**src/rtl/exe_issue_scheduler_if.sv**
```systemverilog
// Decode/mem-facing bundle of the execute issue scheduler.
// Groups the issue request, control and completion signals behind master/slave modports.
interface exe_issue_scheduler_if #(
  parameter int unsigned REG_W = 5
);
  logic             issue_valid_i;
  logic [REG_W-1:0] issue_rs1_i;
  logic [REG_W-1:0] issue_rs2_i;
  logic             issue_uses_rs2_i;
  logic [REG_W-1:0] issue_rd_i;
  logic             issue_we_i;
  logic [2:0]       issue_stages_i;
  logic             flush_i;
  logic             downstream_stall_i;
  logic             issue_fire_o;
  logic             stall_o;
  logic             stall_raw_o;
  logic             stall_struct_o;
  logic             complete_valid_o;
  logic [REG_W-1:0] complete_rd_o;
  logic             complete_we_o;
  logic [2:0]       inflight_cnt_o;
  logic             busy_o;

  modport master (
    output issue_valid_i, issue_rs1_i, issue_rs2_i, issue_uses_rs2_i,
           issue_rd_i, issue_we_i, issue_stages_i, flush_i, downstream_stall_i,
    input  issue_fire_o, stall_o, stall_raw_o, stall_struct_o,
           complete_valid_o, complete_rd_o, complete_we_o, inflight_cnt_o, busy_o
  );

  modport slave (
    input  issue_valid_i, issue_rs1_i, issue_rs2_i, issue_uses_rs2_i,
           issue_rd_i, issue_we_i, issue_stages_i, flush_i, downstream_stall_i,
    output issue_fire_o, stall_o, stall_raw_o, stall_struct_o,
           complete_valid_o, complete_rd_o, complete_we_o, inflight_cnt_o, busy_o
  );
endinterface

```
**src/rtl/exe_issue_scheduler.sv**
```systemverilog
// Issue scheduler for the multi-latency execute stage: reservation table indexed by cycles-to-completion.
// Optional macro TARTARUGA_EXE_FWD_EN: ignore RAW matches on the completing entry (ent[1]), which is forwarded.
module exe_issue_scheduler #(
  parameter int unsigned MAX_STAGES = 4,
  parameter int unsigned REG_W      = 5
) (
  input logic               clk_i,
  input logic               rstn_i,
  exe_issue_scheduler_if.slave bus
);
`ifdef TARTARUGA_EXE_FWD_EN
  localparam int unsigned FIRST_CHK = 2;
`else
  localparam int unsigned FIRST_CHK = 1;
`endif
  localparam int unsigned CNT_W = 3;

  logic [MAX_STAGES:1] vld_q, vld_d;
  logic [MAX_STAGES:1] we_q, we_d;
  logic [REG_W-1:0]    rd_q [1:MAX_STAGES];
  logic [REG_W-1:0]    rd_d [1:MAX_STAGES];
  logic [CNT_W-1:0]    cnt_q, cnt_d;

  int unsigned leff;
  int unsigned n_vld;
  logic        raw;
  logic        struct_hz;
  logic        fire;

  // Effective latency clamped into the table range
  always_comb begin
    leff = 1;
    if (bus.issue_stages_i == 3'd0) begin
      leff = 1;
    end else if (32'(bus.issue_stages_i) > MAX_STAGES) begin
      leff = MAX_STAGES;
    end else begin
      leff = 32'(bus.issue_stages_i);
    end
  end

  // Hazard detection: RAW on any live writer, struct on any entry completing after us
  always_comb begin
    raw       = 1'b0;
    struct_hz = 1'b0;
    for (int unsigned i = 1; i <= MAX_STAGES; i++) begin
      if (i >= FIRST_CHK && vld_q[i] && we_q[i] && rd_q[i] != '0 &&
          (rd_q[i] == bus.issue_rs1_i ||
           (bus.issue_uses_rs2_i && rd_q[i] == bus.issue_rs2_i))) begin
        raw = 1'b1;
      end
      if (i > leff && vld_q[i]) begin
        struct_hz = 1'b1;
      end
    end
  end

  assign fire = bus.issue_valid_i && !raw && !struct_hz &&
                !bus.downstream_stall_i && !bus.flush_i;

  // Next table: flush beats freeze beats shift-and-insert
  always_comb begin
    vld_d = vld_q;
    we_d  = we_q;
    rd_d  = rd_q;
    if (bus.flush_i) begin
      vld_d = '0;
    end else if (!bus.downstream_stall_i) begin
      for (int unsigned i = 1; i < MAX_STAGES; i++) begin
        vld_d[i] = vld_q[i+1];
        we_d[i]  = we_q[i+1];
        rd_d[i]  = rd_q[i+1];
      end
      vld_d[MAX_STAGES] = 1'b0;
      for (int unsigned i = 1; i <= MAX_STAGES; i++) begin
        if (fire && i == leff) begin
          vld_d[i] = 1'b1;
          we_d[i]  = bus.issue_we_i;
          rd_d[i]  = bus.issue_rd_i;
        end
      end
    end
  end

  always_comb begin
    n_vld = 0;
    for (int unsigned i = 1; i <= MAX_STAGES; i++) begin
      n_vld = n_vld + 32'(vld_d[i]);
    end
    cnt_d = CNT_W'(n_vld);
  end

  always_ff @(posedge clk_i or negedge rstn_i) begin
    if (!rstn_i) begin
      vld_q <= '0;
      we_q  <= '0;
      cnt_q <= '0;
      for (int unsigned i = 1; i <= MAX_STAGES; i++) begin
        rd_q[i] <= '0;
      end
    end else begin
      vld_q <= vld_d;
      we_q  <= we_d;
      cnt_q <= cnt_d;
      for (int unsigned i = 1; i <= MAX_STAGES; i++) begin
        rd_q[i] <= rd_d[i];
      end
    end
  end

  assign bus.issue_fire_o     = fire;
  assign bus.stall_o          = bus.issue_valid_i && !fire;
  assign bus.stall_raw_o      = bus.issue_valid_i && raw;
  assign bus.stall_struct_o   = bus.issue_valid_i && struct_hz && !raw;
  assign bus.complete_valid_o = vld_q[1];
  assign bus.complete_rd_o    = rd_q[1];
  assign bus.complete_we_o    = we_q[1];
  assign bus.inflight_cnt_o   = cnt_q;
  assign bus.busy_o           = cnt_q != '0;
endmodule

```
**src/flat_wrapper.sv**
```systemverilog
// flat-port wrapper written by rule: the top's interface ports become plain ports
module exe_issue_scheduler_flat 
#(
  parameter int unsigned MAX_STAGES = 4,
  parameter int unsigned REG_W      = 5
)
  (clk_i, rstn_i, bus_issue_valid_i, bus_issue_rs1_i, bus_issue_rs2_i, bus_issue_uses_rs2_i, bus_issue_rd_i, bus_issue_we_i, bus_issue_stages_i, bus_flush_i, bus_downstream_stall_i, bus_issue_fire_o, bus_stall_o, bus_stall_raw_o, bus_stall_struct_o, bus_complete_valid_o, bus_complete_rd_o, bus_complete_we_o, bus_inflight_cnt_o, bus_busy_o);
  exe_issue_scheduler_if #(.REG_W(REG_W)) bus_i ();
  input logic clk_i;
  input logic rstn_i;
  input wire logic [$bits(bus_i.issue_valid_i)-1:0] bus_issue_valid_i;
  input wire logic [$bits(bus_i.issue_rs1_i)-1:0] bus_issue_rs1_i;
  input wire logic [$bits(bus_i.issue_rs2_i)-1:0] bus_issue_rs2_i;
  input wire logic [$bits(bus_i.issue_uses_rs2_i)-1:0] bus_issue_uses_rs2_i;
  input wire logic [$bits(bus_i.issue_rd_i)-1:0] bus_issue_rd_i;
  input wire logic [$bits(bus_i.issue_we_i)-1:0] bus_issue_we_i;
  input wire logic [$bits(bus_i.issue_stages_i)-1:0] bus_issue_stages_i;
  input wire logic [$bits(bus_i.flush_i)-1:0] bus_flush_i;
  input wire logic [$bits(bus_i.downstream_stall_i)-1:0] bus_downstream_stall_i;
  output wire logic [$bits(bus_i.issue_fire_o)-1:0] bus_issue_fire_o;
  output wire logic [$bits(bus_i.stall_o)-1:0] bus_stall_o;
  output wire logic [$bits(bus_i.stall_raw_o)-1:0] bus_stall_raw_o;
  output wire logic [$bits(bus_i.stall_struct_o)-1:0] bus_stall_struct_o;
  output wire logic [$bits(bus_i.complete_valid_o)-1:0] bus_complete_valid_o;
  output wire logic [$bits(bus_i.complete_rd_o)-1:0] bus_complete_rd_o;
  output wire logic [$bits(bus_i.complete_we_o)-1:0] bus_complete_we_o;
  output wire logic [$bits(bus_i.inflight_cnt_o)-1:0] bus_inflight_cnt_o;
  output wire logic [$bits(bus_i.busy_o)-1:0] bus_busy_o;
  assign bus_i.issue_valid_i = bus_issue_valid_i;
  assign bus_i.issue_rs1_i = bus_issue_rs1_i;
  assign bus_i.issue_rs2_i = bus_issue_rs2_i;
  assign bus_i.issue_uses_rs2_i = bus_issue_uses_rs2_i;
  assign bus_i.issue_rd_i = bus_issue_rd_i;
  assign bus_i.issue_we_i = bus_issue_we_i;
  assign bus_i.issue_stages_i = bus_issue_stages_i;
  assign bus_i.flush_i = bus_flush_i;
  assign bus_i.downstream_stall_i = bus_downstream_stall_i;
  assign bus_issue_fire_o = bus_i.issue_fire_o;
  assign bus_stall_o = bus_i.stall_o;
  assign bus_stall_raw_o = bus_i.stall_raw_o;
  assign bus_stall_struct_o = bus_i.stall_struct_o;
  assign bus_complete_valid_o = bus_i.complete_valid_o;
  assign bus_complete_rd_o = bus_i.complete_rd_o;
  assign bus_complete_we_o = bus_i.complete_we_o;
  assign bus_inflight_cnt_o = bus_i.inflight_cnt_o;
  assign bus_busy_o = bus_i.busy_o;
  exe_issue_scheduler #(.MAX_STAGES(MAX_STAGES), .REG_W(REG_W)) u_core (.clk_i(clk_i), .rstn_i(rstn_i), .bus(bus_i));
endmodule
```
**config.mk**
```make
export PLATFORM = asap7
export DESIGN_NAME = exe_issue_scheduler_flat
export DESIGN_NICKNAME = d
export VERILOG_FILES = /design/src/rtl/exe_issue_scheduler_if.sv /design/src/rtl/exe_issue_scheduler.sv /design/src/flat_wrapper.sv
export SDC_FILE = /design/constraint.sdc
export NUM_CORES = 1
export LEC_CHECK = 0
export BUFFER_PORTS_ARGS = -buffer_cell BUFx2_ASAP7_75t_R
export CORE_MARGIN = 1.5
export CORE_UTILIZATION = 37
export CORNER = WC
export CTS_CLUSTER_SIZE = 20
export DETAILED_ROUTE_END_ITERATION = 8
export HOLD_SLACK_MARGIN = 6.0
export PLACE_DENSITY = 0.57
export SKIP_LAST_GASP = 1
export SYNTH_ARGS = -nofsm -noshare
export SYNTH_HDL_FRONTEND = slang
export SYNTH_SLANG_ARGS = --single-unit
export TNS_END_PERCENT = 20
```
**constraint.sdc**
```tcl
# times in ps, capacitances in fF
create_clock -name clk_i -period 920 [get_ports clk_i]
set_clock_uncertainty 5 [all_clocks]
set_input_delay 92 -clock clk_i [delete_from_list [all_inputs] [get_ports clk_i]]
set_output_delay 92 -clock clk_i [all_outputs]
set_load 2 [all_outputs]
```
==> summary.txt, run 1 <==
Final Max Slew Viols: 0
Avg Vias per Cell: 6.339
Die area: 173.0 sq um
GR Util All Layers: 5.712%
Sequential area share after synthesis: 30.80%
Final Wtd Congestion: 0.5749
Core ar.: 100.9 sq um
Clock buffer depth: 2
CTS resizes: 0
Post-route ant nets: 0
Pin count of the biggest net entering global routing: 32
H-Tree Depth: 2
Cells after synthesis: 267
Initial Utilization: 37.82%
Clock Sinks: 31
Netlist Area Pre-Place: 38.16 sq um
Peak supply drop: 853.1 uV
Clock root buffer: BUFx2
Area of the multi-input gates: 23.33 sq um
Hold-fix buffers at CTS: 0
Final setup fails: 0
Syn avg cell area: 0.1429 sq um
Synth top area share: 30.80%
Fin crit share: 90.98%
Number of DRC markers in iteration 0: 48
Pwr per Cell Area: 2593 nW/um^2
I/O Buffers: 39
YS warnings: 1
Worst-Skew Late Latency: 79 ps
Number of synthesized register bits: 31
DIE WIDTH: 13.15 microns
Worst-margin pin slew: 228.8 ps
Max-cap violations: 0
Post-CTS Setup Bufs: 0
Congestion Overflow GR: 0
Routed WL: 819 microns
Pleak: 391.4 nW
Worst-path fanout max: 14
Std cell rows: 37
TNS Setup: 0 ps
Drt drc: 0
Top cells by area, synth: DFFASRHQNx1 (31%), XNOR2x2 (14%), OA31x2 (6.9%), NAND2x1 (5.0%), NOR2x1 (3.7%)
Wirelength per Cell: 2.027 microns
ANT cells: 0
Filler cells: 512
Total power: 0.0001138 W
Hpwl dp: 638.7 microns
Router iterations before antenna repair: 3
R2R Setup Slk: 83 ps
RSZ-0062 raised after global routing: no
Endpoint class of the critical path: register
CTS buffer count: 5
Critical setup path kind: register to register
Post-synth top area cell: DFFASRHQNx1
CTS clk-pin slew, worst paths: 55 ps
Vias in the first global route: 2363
Synth cell types: 33
CTS tree: done
Register area: 11.75 sq um
Endpoints failing hold: 0
Global-route wire length before repair: 1289 microns
P&R area growth vs syn: 14.98%
Worst EP arrival: 882 ps
Via count of the routed design: 2561
Maximum clock frequency: 1195 MHz
Die extent in y: 13.15 microns
Top Ports: 40
Startpoint types: register
Share of cells above drive strength 1: 41.21%
Nets: 355
CP required: 965 ps
Hold Path Class: input pin to register
Tmin final: 837.0 ps
Max-slew headroom: 28.50%
Status: finished clean
[Yosys cell counts]
cell and number:
BUFx3 2, AND3x1 9, AOI21x1 11, NOR2x1 16
NAND3x2 1, FAx1 1, BUFx2 13, OA211x2 2
XNOR2x2 34, DFFASRHQNx1 31, OA21x2 9, OR5x1 4
BUFx6f 4, OA31x2 12, AND2x2 11, AND4x1 8
OR4x1 4, OR2x2 5, AND5x1 6, INVx2 1
AO32x1 1, AO21x1 9, AO31x2 2, TIEHIx1 1
AOI211x1 5, AND4x2 1, XOR2x2 3, AND5x2 1
XNOR2x1 3, NAND2x1 22, OAI21x1 4, OA33x2 2
INVx1 29
[layout make-up]
cell class	count	area share [%]
clock buffer	6	1.296
clock inverter	2	0.3988
inverter	30	3.024
multi-input combinational	186	53.17
sequential	31	26.79
tap	74	4.919
tie	31	3.091
timing repair buffer	44	7.311
[through the flow]
stage                     util, %  hold slack (ps)  std cells  setup WS (ps)  cell area, sq um
after floorplan                 -            58.75        297          128.3             39.47
after global placement      42.75            92.31        396          100.6             43.13
after detailed placement    42.75            93.66        396          89.96             43.13
after CTS                   43.49            35.44        404          81.92             43.87
after global routing        43.49            31.26        404          59.62             43.87
final                       43.49            38.34        404          83.00             43.87
[power by group]
group	total (W)	switching, W	internal [W]	leakage [nW]
registers	0.0000459	0.0000106	0.0000352	77.2
logic	0.0000473	0.0000182	0.0000287	302
clock network	0.0000206	0.0000118	0.00000880	11.8
[metal layers]
layer	routed length [microns]	vias up	GRT usage, %
M7	0	-	0
M6	0	0	0
M5	19	0	1.296
M4	73	19	1.959
M3	377	130	10.58
M2	348	1421	14.06
M1	-	991	-
[state kept, by name (all words and copies together) (netlist names)]
signal and cells:
u_core.vld_q 4, u_core.bus.complete_rd_o 5, u_core.we_q 4, u_core.bus.inflight_cnt_o 3, u_core.rd_q 15
[final timing paths]
path                                              from                                      end  cells after the start
hold / removal                       bus_issue_rd_i[3]               u_core.rd_q[3]$_DFFE_PN0P_                      2
hold reg to reg             u_core.we_q[3]$_DFFE_PN0P_               u_core.we_q[3]$_DFFE_PN0P_                      1
setup / recovery           u_core.rd_q[10]$_DFFE_PN0P_   u_core.bus.inflight_cnt_o[1]$_DFF_PN0_                     12
max in group asynchronous                       rstn_i  u_core.bus.complete_rd_o[4]$_DFFE_PN0P_                      1
setup reg to reg           u_core.rd_q[10]$_DFFE_PN0P_   u_core.bus.inflight_cnt_o[1]$_DFF_PN0_                     12
min in group asynchronous                       rstn_i                u_core.vld_q[3]$_DFF_PN0_                      1
[logic make-up after synthesis]
group                      after synthesis  synth area share, %
AOI/OAI and AO/OA                       57                21.13
xor gates and xnor gates                40                16.93
adders and majority gates                1               0.5350
buffers and inverters                   49                7.948
DFF                                     31                30.80
other                                    1               0.1146
and+or+nand+nor                         88                22.54
[critical path, stage by stage, from the launching register on]
cell and delay, ps:
DFFASRHQNx1 130, XNOR2x2 70, OR4x1 58, OA21x2 39
OA33x2 101, AND2x2 51, AND3x1 34, AO32x1 59
FAx1 108, INVx1 35, OA211x2 49, AO21x1 30
OA31x2 39
[layout by cell type, fill, tap and decap left out, types with 6 or more instances in the layout]
cell type	count
NOR2x1	16
OA21x2	9
AND2x2	11
BUFx2	49
DFFASRHQNx1	31
AND4x1	8
OA31x2	12
TIEHIx1	31
NAND2x1	22
INVx1	29
AO21x1	9
AOI21x1	11
XNOR2x2	34
AND3x1	9
AND5x1	6
Note: power is estimated with default switching activity, not from simulation.
==> run 2: changes to the inputs <==
--- a/config.mk
+++ b/config.mk
@@ -12,7 +12,6 @@
 export CTS_CLUSTER_SIZE = 20
 export DETAILED_ROUTE_END_ITERATION = 8
 export HOLD_SLACK_MARGIN = 6.0
-export PLACE_DENSITY = 0.57
 export SKIP_LAST_GASP = 1
 export SYNTH_ARGS = -nofsm -noshare
 export SYNTH_HDL_FRONTEND = slang
==> constraint.sdc (replaced) <==
# times in ps, capacitances in fF
create_clock -name clk_i -period 690 [get_ports clk_i]
set_clock_uncertainty 5 [all_clocks]
set_input_delay 69 -clock clk_i [delete_from_list [all_inputs] [get_ports clk_i]]
set_output_delay 69 -clock clk_i [all_outputs]
set_load 2 [all_outputs]
==> summary.txt, run 2 (synthesis gave the netlist of run 1 again) <==
R2R Setup Slk: -30 ps (-113 ps)
Startpoint types: register
Vias in the first global route: 2661 (+13%)
Final setup fails: 4 (+4)
Delay of the slowest cell on the worst path: 112 ps (-18 ps)
Max-slew headroom: 30.73% (+2.2 points)
Pre-CTS setup slack: -30.98 ps (-120.9 ps)
Share of cells above drive strength 1: 48.67% (+7.5 points)
Routed WL: 846 microns (+3.3%)
TNS Setup: -61.70 ps (-61.70 ps)
Crit path depth: 12 (unchanged)
CTS clk-pin slew, worst paths: 46 ps (-10 ps)
Terminus of the critical flop-to-flop path: u_core.bus.inflight_cnt_o[1]$_DFF_PN0_
I/O Buffers: 39 (unchanged)
Max-cap violations: 0 (unchanged)
Via count of the routed design: 2814 (+9.9%)
Die extent in y: 13.15 microns (unchanged)
Final Wtd Congestion: 0.5939 (+3.3%)
ANT cells: 0 (unchanged)
Endpoint class of the critical path: register
Initial Utilization: 37.82% (unchanged)
Tmin final: 720.5 ps (-116.5 ps)
DIE WIDTH: 13.15 microns (unchanged)
P&R area growth vs syn: 24.42%
Worst-margin pin slew: 221.7 ps (-7.152 ps)
CP startpoint: u_core.bus.complete_rd_o[4]$_DFFE_PN0P_
Post-Layout Inst Area: 47.47 sq um (+8.2%)
CP delay by family, top: compound AO/OA/AOI/OAI gates
Pin count of the biggest net entering global routing: 32 (unchanged)
Pwr per Cell Area: 3433 nW/um^2 (+32%)
Critical setup path kind: register to register
Buf+Inv Stages, Crit Path: 1 (unchanged)
Core ar.: 100.9 sq um (unchanged)
Max reg flops: 15 (unchanged)
RSZ-0062 raised after global routing: yes
Wirelength per Cell: 1.880 microns (-7.3%)
Maximum clock frequency: 1388 MHz (+16%)
Worst setup margin: -30.49 ps (-113.5 ps)
Die area: 173.0 sq um (unchanged)
Router iterations before antenna repair: 3 (unchanged)
Clock buffer depth: 2 (unchanged)
Worst-Skew Late Latency: 77 ps (-2 ps)
Pleak: 457.0 nW (+17%)
Commonest non-fill, non-tap cells in the layout: BUFx2 (93), XNOR2x2 (34), DFFASRHQNx1 (31), TIEHIx1 (31), INVx1 (28)
R2R cell count: 12 (unchanged)
GR Util All Layers: 5.994% (+0.28 points)
CTS tree: done
Congestion Overflow GR: 0 (unchanged)
Clock Sinks: 31 (unchanged)
Clock root buffer: BUFx2
Endpoints failing hold: 0 (unchanged)
CP required: 735 ps (-230 ps)
CTS buffer count: 5 (unchanged)
End of the critical path: u_core.bus.inflight_cnt_o[1]$_DFF_PN0_
Number of DRC markers in iteration 0: 23 (-52%)
Status: complete, but fails checks
Hpwl dp: 668.3 microns (+4.6%)
Placed instance area: 46.01 sq um (+6.7%)
Commonest non-fill, non-tap cell in the layout: BUFx2
Hold Path Class: input pin to asynchronous set/reset pin
Std cell rows: 37 (unchanged)
Final Max Slew Viols: 0 (unchanged)
Worst-path fanout max: 4 (-10)
Nets: 402 (+13%)
Peak supply drop: 1104 uV (+29%)
Critical path, cell by cell: XNOR2x2 -> OR5x1 -> OA21x2 -> OA33x2 -> AND2x4 -> AND3x1 -> AO32x1 -> FAx1 -> INVx1 -> OA211x2 -> AO21x1 -> OA31x2
Most flop-heavy register: u_core.rd_q
Top Ports: 40 (unchanged)
Avg Vias per Cell: 6.253 (-1.4%)
Post-route ant nets: 0 (unchanged)
Worst EP arrival: 765 ps (-117 ps)
Drt drc: 0 (unchanged)
Global-route wire length before repair: 1352 microns (+4.9%)
Total power: 0.0001630 W (+43%)
Worst path slowest cell: DFFASRHQNx1
Failing checks: setup timing
R2R Path Start: u_core.bus.complete_rd_o[4]$_DFFE_PN0P_
Fin crit share: 104.4% (+13 points)
H-Tree Depth: 2 (unchanged)
-- run 2: per-layer routing --
layer	wire (microns)	GRT usage (%)
M2	329	13.48
M3	414	11.95
M4	62	1.283
M5	39	2.453
M6	0	0
M7	0	0
-- run 2: timing repair --
item	CTS	global route
hold buffers	0	0
setup endpoints to repair	2	3
resized for setup	2	1
setup buffers	5	3
pin swaps	14	11
-- run 2: stage by stage --
step                      util [%]  hold WS, ps  cells
after floorplan                  -        35.75    297
after global placement       45.61        91.21    435
after detailed placement     45.61        92.63    435
after CTS                    46.78        15.98    447
after global routing         47.06        11.12    450
final                        47.06        14.40    450
-- run 2: power by group --
| part | total (W) | internal, W | leakage, nW | switching, W |
|---|---|---|---|---|
| Sequential | 0.0000565 | 0.0000470 | 77.2 | 0.00000944 |
| Combinational | 0.0000780 | 0.0000462 | 368 | 0.0000314 |
| Clock | 0.0000284 | 0.0000143 | 12.3 | 0.0000141 |
| Total | 0.000163 | 0.000108 | 457 | 0.0000550 |
-- run 2: final cells by class --
class                      count  area, sq um
clock buffer                   7       0.7436
fill                         538        53.41
multi-input combinational    186        23.39
sequential                    31        11.75
tap                           74        2.158
tie                           31        1.356
inverter                      30        1.341
timing repair buffer          91        6.736
-- run 2: worst min path at each step --
stage	cells after the start	to	start
after global routing	2	u_core.rd_q[0]$_DFFE_PN0P_	bus_issue_rd_i[0]
after detailed placement	1	u_core.we_q[3]$_DFFE_PN0P_	u_core.we_q[3]$_DFFE_PN0P_
after CTS	2	u_core.rd_q[0]$_DFFE_PN0P_	bus_issue_rd_i[0]
after floorplan	0	u_core.bus.complete_rd_o[0]$_DFFE_PN0P_	rstn_i
after global placement	1	u_core.we_q[3]$_DFFE_PN0P_	u_core.we_q[3]$_DFFE_PN0P_
final	1	u_core.bus.complete_rd_o[3]$_DFFE_PN0P_	rstn_i
==> run 3: changes to the inputs <==
--- a/config.mk
+++ b/config.mk
@@ -6,7 +6,7 @@
 export NUM_CORES = 1
 export LEC_CHECK = 0
 export BUFFER_PORTS_ARGS = -buffer_cell BUFx2_ASAP7_75t_R
-export CORE_MARGIN = 1.5
+export CORE_MARGIN = 2
 export CORE_UTILIZATION = 37
 export CORNER = WC
 export CTS_CLUSTER_SIZE = 20
==> summary.txt, run 3 (synthesis gave the netlist of run 1 again) <==
Crit path depth: 12 (unchanged)
Final Max Slew Viols: 0 (unchanged)
Share of cells above drive strength 1: 48.26% (-0.41 points)
Clock root buffer: BUFx2
Via count of the routed design: 2732 (-2.9%)
Router iterations before antenna repair: 4 (+1)
Pin count of the biggest net entering global routing: 34 (+6.3%)
Congestion Overflow GR: 0 (unchanged)
Filler cells: 541 (+0.56%)
DIE WIDTH: 14.15 microns (+7.6%)
Die extent in y: 14.15 microns (+7.6%)
Endpoint class of the critical path: register
Max-cap violations: 0 (unchanged)
RSZ-0062 raised after global routing: yes
Routed WL: 840 microns (-0.71%)
Pleak: 447.2 nW (-2.2%)
Worst-path fanout max: 4 (unchanged)
Commonest non-fill, non-tap cell in the layout: BUFx2
Number of DRC markers in iteration 0: 34 (+48%)
CP delay by family, top: compound AO/OA/AOI/OAI gates
Max reg flops: 15 (unchanged)
Critical setup path kind: register to register
Core ar.: 100.9 sq um (unchanged)
Hpwl dp: 687.8 microns (+2.9%)
Area of the multi-input gates: 23.33 sq um (-0.25%)
Critical path, cell by cell: XNOR2x2 -> OR5x1 -> OA21x2 -> OA33x2 -> AND2x2 -> AND3x1 -> AO32x1 -> FAx1 -> INVx1 -> OA211x2 -> AO21x1 -> OA31x2
M3 wire length: 397 microns (-4.1%)
Maximum clock frequency: 1392 MHz (+0.27%)
Final Wtd Congestion: 0.6039 (+1.7%)
Worst-margin pin slew: 265.2 ps (+43.55 ps)
Terminus of the critical flop-to-flop path: u_core.bus.inflight_cnt_o[1]$_DFF_PN0_
Nets: 398 (-1.0%)
Uppermost layer routed: M5
Delay of the slowest cell on the worst path: 116 ps (+4 ps)
Clock Sinks: 31 (unchanged)
CTS buffer count: 5 (unchanged)
R2R Setup Slk: -29 ps (+2 ps)
R2R Path Start: u_core.bus.complete_rd_o[0]$_DFFE_PN0P_
Hold Path Class: input pin to asynchronous set/reset pin
Startpoint types: register
M4 routed WL: 53 microns (-15%)
Worst EP arrival: 769 ps (+4 ps)
Drt drc: 0 (unchanged)
Std cell rows: 37 (unchanged)
CTS clk-pin slew, worst paths: 46 ps (about the same)
Worst path slowest cell: DFFASRHQNx1
Top Ports: 40 (unchanged)
Worst-Skew Late Latency: 77 ps (about the same)
Wl on M2: 347 microns (+5.5%)
Most flop-heavy register: u_core.rd_q
Global-route wire length before repair: 1350 microns (-0.15%)
Vias in the first global route: 2627 (-1.3%)
CP startpoint: u_core.bus.complete_rd_o[0]$_DFFE_PN0P_
Pwr per Cell Area: 3406 nW/um^2 (-0.76%)
Status: complete, but fails checks
Die area: 200.3 sq um (+16%)
GR Util All Layers: 5.298% (-0.70 points)
Buf+Inv Stages, Crit Path: 1 (unchanged)
Failing checks: setup timing
P&R area growth vs syn: 23.31%
Endpoints failing hold: 0 (unchanged)
CTS tree: done
Clock buffer depth: 2 (unchanged)
I/O Buffers: 39 (unchanged)
Tmin final: 718.5 ps (-1.973 ps)
Total power: 0.0001603 W (-1.6%)
Final setup fails: 2 (-2)
Post-route ant nets: 0 (unchanged)
Max-slew headroom: 17.12% (-14 points)
Avg Vias per Cell: 6.112 (-2.3%)
Wirelength per Cell: 1.879 microns (about the same)
Peak supply drop: 1283 uV (+16%)
End of the critical path: u_core.bus.inflight_cnt_o[1]$_DFF_PN0_
CP required: 741 ps (+6 ps)
Initial Utilization: 37.82% (unchanged)
ANT cells: 0 (unchanged)
Hold-fix buffers at CTS: 0 (unchanged)
Worst setup margin: -28.51 ps (+1.973 ps)
Commonest non-fill, non-tap cells in the layout: BUFx2 (90), XNOR2x2 (34), DFFASRHQNx1 (31), TIEHIx1 (31), INVx1 (28)
Fin crit share: 104.1% (-0.29 points)
Register area: 11.75 sq um (unchanged)
TNS Setup: -31.10 ps (+30.60 ps)
R2R cell count: 12 (unchanged)
H-Tree Depth: 2 (unchanged)
-- run 3: worst min path at each step --
stage	to	slack, ps	cells past startpoint
4_1_cts	u_core.rd_q[0]$_DFFE_PN0P_	15	2
5_1_grt	u_core.rd_q[0]$_DFFE_PN0P_	9	2
3_5_place_dp	u_core.we_q[3]$_DFFE_PN0P_	92	1
3_3_place_gp	u_core.we_q[3]$_DFFE_PN0P_	91	1
2_1_floorplan	u_core.bus.complete_rd_o[0]$_DFFE_PN0P_	36	0
6_report	u_core.bus.complete_rd_o[3]$_DFFE_PN0P_	15	1
-- run 3: where the power goes --
group          switching, W  leakage, nW   total, W  internal, W
logic             0.0000311          359  0.0000771    0.0000456
clock network     0.0000144         11.3  0.0000266    0.0000122
registers        0.00000954         77.2  0.0000566    0.0000470
total             0.0000550          447   0.000160     0.000105
-- run 3: through the flow --
step	instances	setup slack [ps]	cell area (sq um)	hold WS (ps)	util (%)
finish	447	-28.51	47.05	15.47	46.64
global placement	434	-22.62	45.94	91.08	45.54
detailed placement	434	-35.51	45.94	92.05	45.54
global route	447	-51.36	47.05	8.799	46.64
floorplan	297	-99.01	39.47	35.75	-
CTS	446	-29.55	46.96	14.51	46.55
-- run 3: repair_timing --
| item | in CTS | in global routing |
|---|---|---|
| setup endpoints to repair | 2 | 4 |
| setup buffers | 4 | 1 |
| pin swaps | 3 | 2 |
| gates resized for setup | 0 | 1 |
-- run 3: cell type report --
type | instances | area share (%)
Clock buffer | 7 | 1.363
Clock inverter | 1 | 0.1859
Inverter | 30 | 2.851
Multi-Input combinational cell | 186 | 49.58
Sequential cell | 31 | 24.98
Tap cell | 74 | 4.586
Tie cell | 31 | 2.882
Timing Repair Buffer | 87 | 13.57
-- run 3: worst register-to-register path, stage delays in order (launching register included) --
cell and delay [ps]:
DFFASRHQNx1 116, XNOR2x2 65, OR5x1 72, OA21x2 31, OA33x2 66, AND2x2 37
AND3x1 27, AO32x1 57, FAx1 82, INVx1 27, OA211x2 47, AO21x1 29
OA31x2 39
-- run 3: layer usage --
layer | vias to the layer above | global-route usage, %
M7 | - | 0
M2 | 1516 | 12.07
M5 | 0 | 2.083
M4 | 30 | 1.256
M1 | 1077 | -
M3 | 109 | 10.43
M6 | 0 | 0
